### config.mk
export PLATFORM = asap7
export DESIGN_NAME = boolean_sweep_ctrl
export DESIGN_NICKNAME = d
export VERILOG_FILES = /design/src/rtl/boolean_sweep_ctrl_pkg.sv /design/src/rtl/settle_timer.sv /design/src/rtl/boolean_sweep_ctrl.sv
export SDC_FILE = /design/constraint.sdc
export NUM_CORES = 1
export LEC_CHECK = 0
export BUFFER_PORTS_ARGS = -buffer_cell BUFx4_ASAP7_75t_R
export CORE_UTILIZATION = 56
export CORNER = TC
export DETAILED_ROUTE_END_ITERATION = 7
export PLACE_DENSITY = 0.8
export SLEW_MARGIN = 25
export SYNTH_ARGS = -nofsm -noshare
export SYNTH_HDL_FRONTEND = slang
export SYNTH_SLANG_ARGS = --single-unit
### constraint.sdc
# times in ps, capacitances in fF
create_clock -name clk -period 309 [get_ports clk]
set_input_delay 46.35 -clock clk [delete_from_list [all_inputs] [get_ports clk]]
set_output_delay 46.35 -clock clk [all_outputs]
set_load 3 [all_outputs]
### src/rtl/boolean_sweep_ctrl_pkg.sv
// Shared definitions for the Boolean sweep controller: 2-bit state encodings
// and the default settle time and expected truth table (3-input majority).
package boolean_sweep_ctrl_pkg;

  typedef enum logic [1:0] {
    ST_IDLE    = 2'd0,
    ST_SETTLE  = 2'd1,
    ST_CAPTURE = 2'd2,
    ST_DONE    = 2'd3
  } sweep_state_e;

  localparam int unsigned DEFAULT_SETTLE_CYCLES = 2;
  localparam logic [7:0]  DEFAULT_EXPECTED      = 8'hE8;
  localparam int unsigned TIMER_W               = 4;
  localparam logic [2:0]  LAST_VEC              = 3'd7;

endpackage

### src/rtl/settle_timer.sv
// 4-bit down-counter: load sets the count, enable decrements toward zero,
// expired is high while the count is zero.
module settle_timer
  import boolean_sweep_ctrl_pkg::*;
(
  input  logic               clk,
  input  logic               reset,
  input  logic               load,
  input  logic [TIMER_W-1:0] load_value,
  input  logic               enable,
  output logic               expired
);

  logic [TIMER_W-1:0] count;

  always_ff @(posedge clk) begin
    if (reset) begin
      count <= '0;
    end else if (load) begin
      count <= load_value;
    end else if (enable && (count != '0)) begin
      count <= count - 1'b1;
    end
  end

  assign expired = (count == '0);

endmodule

### src/rtl/boolean_sweep_ctrl.sv
// Steps an external 3-input function unit through all 8 input vectors,
// samples F after a settle time and checks it against an expected truth table.
module boolean_sweep_ctrl
  import boolean_sweep_ctrl_pkg::*;
#(
  parameter int unsigned SETTLE_CYCLES = DEFAULT_SETTLE_CYCLES,
  parameter logic [7:0]  EXPECTED      = DEFAULT_EXPECTED
) (
  input  logic         clk,
  input  logic         reset,
  input  logic         start,
  input  logic         f_in,
  output logic         a_out,
  output logic         b_out,
  output logic         c_out,
  output logic         busy,
  output logic         done,
  output logic         pass,
  output logic [3:0]   fail_count,
  output logic [2:0]   first_fail_vec,
  output logic [7:0]   captured,
  output sweep_state_e state_dbg
);

  // Loaded on SETTLE entry so the timer hits zero in the last SETTLE cycle.
  localparam logic [TIMER_W-1:0] TIMER_LOAD = TIMER_W'(SETTLE_CYCLES - 1);

  sweep_state_e state, state_d;
  logic [2:0]   idx, idx_d;
  logic         busy_d, done_d, pass_d;
  logic [3:0]   fail_count_d;
  logic [2:0]   first_fail_d;
  logic [7:0]   captured_d;
  logic         timer_load, timer_expired, mismatch;

  settle_timer u_settle_timer (
    .clk        (clk),
    .reset      (reset),
    .load       (timer_load),
    .load_value (TIMER_LOAD),
    .enable     (state == ST_SETTLE),
    .expired    (timer_expired)
  );

  always_ff @(posedge clk) begin
    if (reset) begin
      state          <= ST_IDLE;
      idx            <= '0;
      busy           <= 1'b0;
      done           <= 1'b0;
      pass           <= 1'b0;
      fail_count     <= '0;
      first_fail_vec <= '0;
      captured       <= '0;
    end else begin
      state          <= state_d;
      idx            <= idx_d;
      busy           <= busy_d;
      done           <= done_d;
      pass           <= pass_d;
      fail_count     <= fail_count_d;
      first_fail_vec <= first_fail_d;
      captured       <= captured_d;
    end
  end

  always_comb begin
    state_d      = state;
    idx_d        = idx;
    busy_d       = busy;
    done_d       = 1'b0;
    pass_d       = pass;
    fail_count_d = fail_count;
    first_fail_d = first_fail_vec;
    captured_d   = captured;
    timer_load   = 1'b0;
    mismatch     = 1'b0;
    unique case (state)
      ST_IDLE: begin
        if (start) begin
          state_d      = ST_SETTLE;
          idx_d        = '0;
          busy_d       = 1'b1;
          pass_d       = 1'b0;
          fail_count_d = '0;
          first_fail_d = '0;
          captured_d   = '0;
          timer_load   = 1'b1;
        end
      end
      ST_SETTLE: begin
        if (timer_expired) state_d = ST_CAPTURE;
      end
      ST_CAPTURE: begin
        mismatch        = (f_in != EXPECTED[idx]);
        captured_d[idx] = f_in;
        if (mismatch) begin
          fail_count_d = fail_count + 4'd1;
          if (fail_count == '0) first_fail_d = idx;
        end
        // pass must include the last vector, so it is taken from the next count.
        if (idx == LAST_VEC) begin
          state_d = ST_DONE;
          busy_d  = 1'b0;
          done_d  = 1'b1;
          pass_d  = (fail_count_d == '0);
        end else begin
          state_d    = ST_SETTLE;
          idx_d      = idx + 3'd1;
          timer_load = 1'b1;
        end
      end
      ST_DONE: begin
        state_d = ST_IDLE;
      end
      default: state_d = ST_IDLE;
    endcase
  end

  assign a_out     = idx[2];
  assign b_out     = idx[1];
  assign c_out     = idx[0];
  assign state_dbg = state;

endmodule
Word level (Yosys, flattened, before mapping)
Memory sizes are Yosys's and may differ from the RTL's. A register that Yosys moved wholly into a read port is not among the register bits.
Cells that the tools add are included.
{ "classes": {"eq_ne": 11, "add_sub_neg": 3, "bitwise": 1, "n_lt_le_gt_ge": 2, "mux": 34, "reduce_logical": 16} }
{ "ops": {"columns": ["operator", "count"], "rows": [
  ["$mux 3", 6],
  ["$pmux 8 s2", 1],
  ["$logic_not 4->1", 3],
  ["$mux 4", 3],
  ["$ne 2x2->1 const B", 6],
  ["$pmux 3 s2", 2],
  ["$mux 1", 11],
  ["$bwmux 8", 1],
  ["$mux 8", 1],
  ["$pmux 2 s4", 1],
  ["$pmux 4 s2", 1],
  ["$mux 2", 3],
  ["$pmux 1 s2", 3],
  ["$reduce_and 3->1", 2],
  ["$add 4x1->4 const B", 1],
  ["$eq 2x2->1 const B", 2],
  ["$lt 3x4->1 const B", 1],
  ["$reduce_and 2->1", 2],
  ["$reduce_and 4->1", 1],
  ["$reduce_bool 2->1", 2],
  ["$reduce_bool 4->1", 1],
  ["$reduce_or 2->1", 2],
  ["$sub 4x1->4 const B", 1],
  ["$add 3x1->3 const B", 1],
  ["other kinds (8)", 9]
]} }
{ "word_totals": {"in_bits": 4, "regBits": 27, "output_inout_bits": 23, "elab_cells": 78, "n_memories": 1, "mem_bits_ro": 8} }
{ "memory_table": {"columns": ["name", "depth", "width", "rd", "rd_ports_with_merged_regs", "wr", "line_no", "text"], "rows": [
  ["(name not given)", 8, 1, 1, 1, 0, "boolean_sweep_ctrl.sv:95", "mismatch = (f_in != EXPECTED[idx]);"]
]} }

Depth between registers and ports, before layout
{ "logic_depth": {"word_depth": 8, "ltp_mapped": 6, "ltp_nobuf": 4} }

By module
Synthesis repeated with hierarchy kept, for this count alone.
{ "hier_totals": {"cells_unflattened": 178, "area_unflattened_um2": 22.366} }
{ "modules_own_cells": {"columns": ["module", "seq_area_each_um2", "area_per_inst_um2", "cells_each", "instances"], "rows": [
  ["boolean_sweep_ctrl", 6.998, 18.969, 152, 1],
  ["settle_timer", 1.166, 3.397, 26, 1]
]} }

Worst setup path after synthesis
No wires, ideal clock.
{ "synth_timing": {"path_type": "register to register", "startpoint": "register state[1], in the netlist state_dbg[1]", "endpoint": "register u_settle_timer.count[1]", "path_slack_ps": 88.5, "required_time_ps": 288.9, "path_stages_with_launch": 6, "t_arrival_ps": 200.4, "path_buffers": 1, "period_less_slack_ps": 220.5, "setup_ps": 20.1, "cell_sequence": "DFFHQNx1 -> BUFx6f -> OR4x1 -> OA211x2 -> NOR2x1 -> AND3x2"} }
{ "synth_via": {"elab_chain_cells": 3, "elab_cells_between_ends": 6, "classes_between": "2 x eq/ne; 1 x mux; 3 x reduce/logical"} }
{ "synth_lines": {"columns": ["element", "line_no", "text"], "rows": [
  ["start: declaration", "boolean_sweep_ctrl.sv:28", "sweep_state_e state, state_d;"],
  ["start signal: assignment", "boolean_sweep_ctrl.sv:56", "state <= state_d;"],
  ["$eq 2x2->1 / $logic_not 2->1 (equally long branches)", "boolean_sweep_ctrl.sv:78", "unique case (state)"],
  ["$pmux 1 s2", "boolean_sweep_ctrl.sv:78", null],
  ["$reduce_or 2->1 (no source line)", null, null],
  ["end signal: assignment", "settle_timer.sv:20", "count <= load_value;"],
  ["end signal: assignment", "settle_timer.sv:22", "count <= count - 1'b1;"],
  ["end: declaration", "settle_timer.sv:14", "logic [TIMER_W-1:0] count;"]
]} }
Parallel ways exist; a longest one is shown, timed or not.
A chain may end at the register's enable or synchronous reset.

Worst setup path after layout
{ "layout_timing": {"startpoint": "register state[1], in the netlist state_dbg[1]", "endpoint": "output state_dbg[1]"} }
{ "layout_rtl": {"columns": ["element", "line_no", "text"], "rows": [
  ["end: declaration", "boolean_sweep_ctrl.sv:22", "output sweep_state_e state_dbg"]
]} }
No word-level cell between the ends.

==> flow_metrics.tcl <==
set metrics [dict create \
    fin_crit_sh 0.9087 \
    dieArea_um2 68.72 \
    finalPower_w 0.0001876 \
    synth_ff_type "DFFHQNx1" \
    cts_setup_buffers 0 \
    skew_ps 4.690 \
    crit_chain "INVx2, BUFx4" \
    p_leak_nw 24.70 \
    cts_tree "built" \
    die_height_um 8.290 \
    setup_viol 0 \
    period_needed_ps 280.8 \
    hp-class "in2reg" \
    synthTopCellsByArea "DFFHQNx1 37%, INVx1 5.1%, NAND2x1 5.1%" \
    worst_slack_ps 28.20 \
    pre_cts_ws_ps 58.64 \
    startpoint_type "flop" \
    slowest_stage "DFFHQNx1" \
    setup_tns_ps 0 \
    cpPeakStageDelay_ps 94 \
    end_kind "primary output" \
    cap_viol_max_count 0 \
    ys_warn_count 1 \
    path_clk_slew_ps 48 \
    ys_seq_elements 28 \
    htree_levels 1 \
    gr-usage-all-layers 0.07676 \
    nNetsFinal 206 \
    hold_buffers 0 \
    drt_pass1_iterations 2 \
    via_count 1614 \
    synth_common_cells "28 x DFFHQNx1, 26 x INVx1, 13 x NAND2x1, 11 x OR3x1" \
    ys_seq_area_frac 0.3684 \
    drt_iter0_markers 18 \
    tightest_slew_ps 120.5 \
    remaining_drc_errors 0 \
    cts-root-buf "BUFx2" \
    drive_gt1_frac 0.2985 \
    clk_latency_ps 52 \
    async_flop_share 0 \
    cts.sinks 28 \
    num_rows 23 \
    synth.top_cell.area_share 0.3684 \
    run_status "completed" \
    hold_viol_final 0 \
    area_growth_pct 15.79 \
    port_buffers 26 \
    synth_top_cell_by_area "DFFHQNx1" \
    slew_headroom 0.6235 \
    wire_per_inst_um 1.628 \
    critPathRequiredTime_ps 263 \
    cts_max_path_buffers 2 \
    core_um2 38.90 \
    pin_count 27 \
    grt-ovfl-total 0 \
    postRouteAntennaNets 0 \
    die_w_um 8.290 \
    synthesis.nets 184 \
    grt_max_degree 22 \
    syn_area_um2 22.16 \
    max_freq_mhz 3561 \
    synthesis.instances 180 \
    n_antenna_cell 0 \
    whs_ps 24.39 \
    grt_pass1_vias 1579 \
    syn_avg_cell_area_um2 0.1231 \
    p_per_area_nw_per_um2 7309 \
    grt_first_pass_wirelength_um 686 \
    ys_types 31 \
    ctsResizeCount 0 \
    arrival_ps 234 \
    dp_hpwl_um 305.8 \
    path_class "reg2out" \
    rsz0062_at_grt "no" \
    max-vdd-ir-drop_mv 2.359 \
    wirelength_um 402 \
    synth.most_common_cell "DFFHQNx1" \
    final_util 0.6597 \
    crit_fanout 13 \
    drt-vias-per-instance 6.534 \
    cts_made_buffers 3 \
    drv_slew 0 \
    place_congestion 0.5098 \
    start_util 0.5697 \
]
layer usage:
layer	part of all wire	wire, um	vias up	GRT usage
M1	-	-	655	-
M2	0.36	146	861	0.1510
M3	0.52	209	83	0.1698
M4	0.087	35	15	0.02744
M5	0.027	11	0	0.02306
M6	0	0	0	0
M7	0	0	-	0
critical path: cells and delay by family, from the launching register on:
kind	cells	cell delay, ps
buf+inv	2	87
flops	1	94
registers in the layout, indices dropped and copies added (netlist names), named ones only:
| name | count |
|---|---|
| state_dbg | 2 |
| done | 1 |
| busy | 1 |
| captured | 8 |
| fail_count | 4 |
| idx | 3 |
| pass | 1 |
| u_settle_timer.count | 4 |
| first_fail_vec | 3 |
cell type report:
cell class / instances / area, um2
clock buffers: 4 / 0.3353
inverters: 29 / 1.312
well taps: 46 / 1.341
fillers: 210 / 13.24
flip-flops and latches: 28 / 8.165
repair buffers: 29 / 2.916
multi-input cells: 111 / 11.59
placed cells by master (no fill, tap or decap), types with 7 or more instances in the layout:
cell type	count
AND3x1	9
AO21x1	7
AOI21x1	9
BUFx4	26
DFFHQNx1	28
INVx1	26
NAND2x1	13
NOR2x1	9
OA21x2	8
OR3x1	11
stage by stage:
step                instances  area [um2]
floorplan                 180       22.16
global placement          243       25.33
global route              247       25.66
CTS                       247       25.66
detailed placement        243       25.33
finish                    247       25.66
final timing paths:
check	startpoint	endpoint	slack [ps]	cells after the start
worst min register to register	first_fail_vec[0]$_SDFFE_PP0P_	first_fail_vec[0]$_SDFFE_PP0P_	61	2
worst max-delay path	state_dbg[1]$_SDFFE_PP0P_	state_dbg[1]	28	2
worst max register to register	state_dbg[1]$_SDFFE_PP0P_	pass$_SDFFE_PP0P_	55	4
worst min-delay path	reset	first_fail_vec[1]$_SDFFE_PP0P_	24	2
kinds of logic after synthesis:
logic type / after synthesis / synth area share
flops: 28 / 0.3684
buf+inv: 41 / 0.1086
xor+xnor: 2 / 0.01513
simple gates: 69 / 0.2934
compound gates: 40 / 0.2145
where the power goes:
part           total [W]  switching, W  internal (W)
registers       0.000111    0.00000230      0.000109
clock network  0.0000484     0.0000324     0.0000160
logic          0.0000283     0.0000180     0.0000102
No activity file was read; power rests on OpenSTA's default activity.
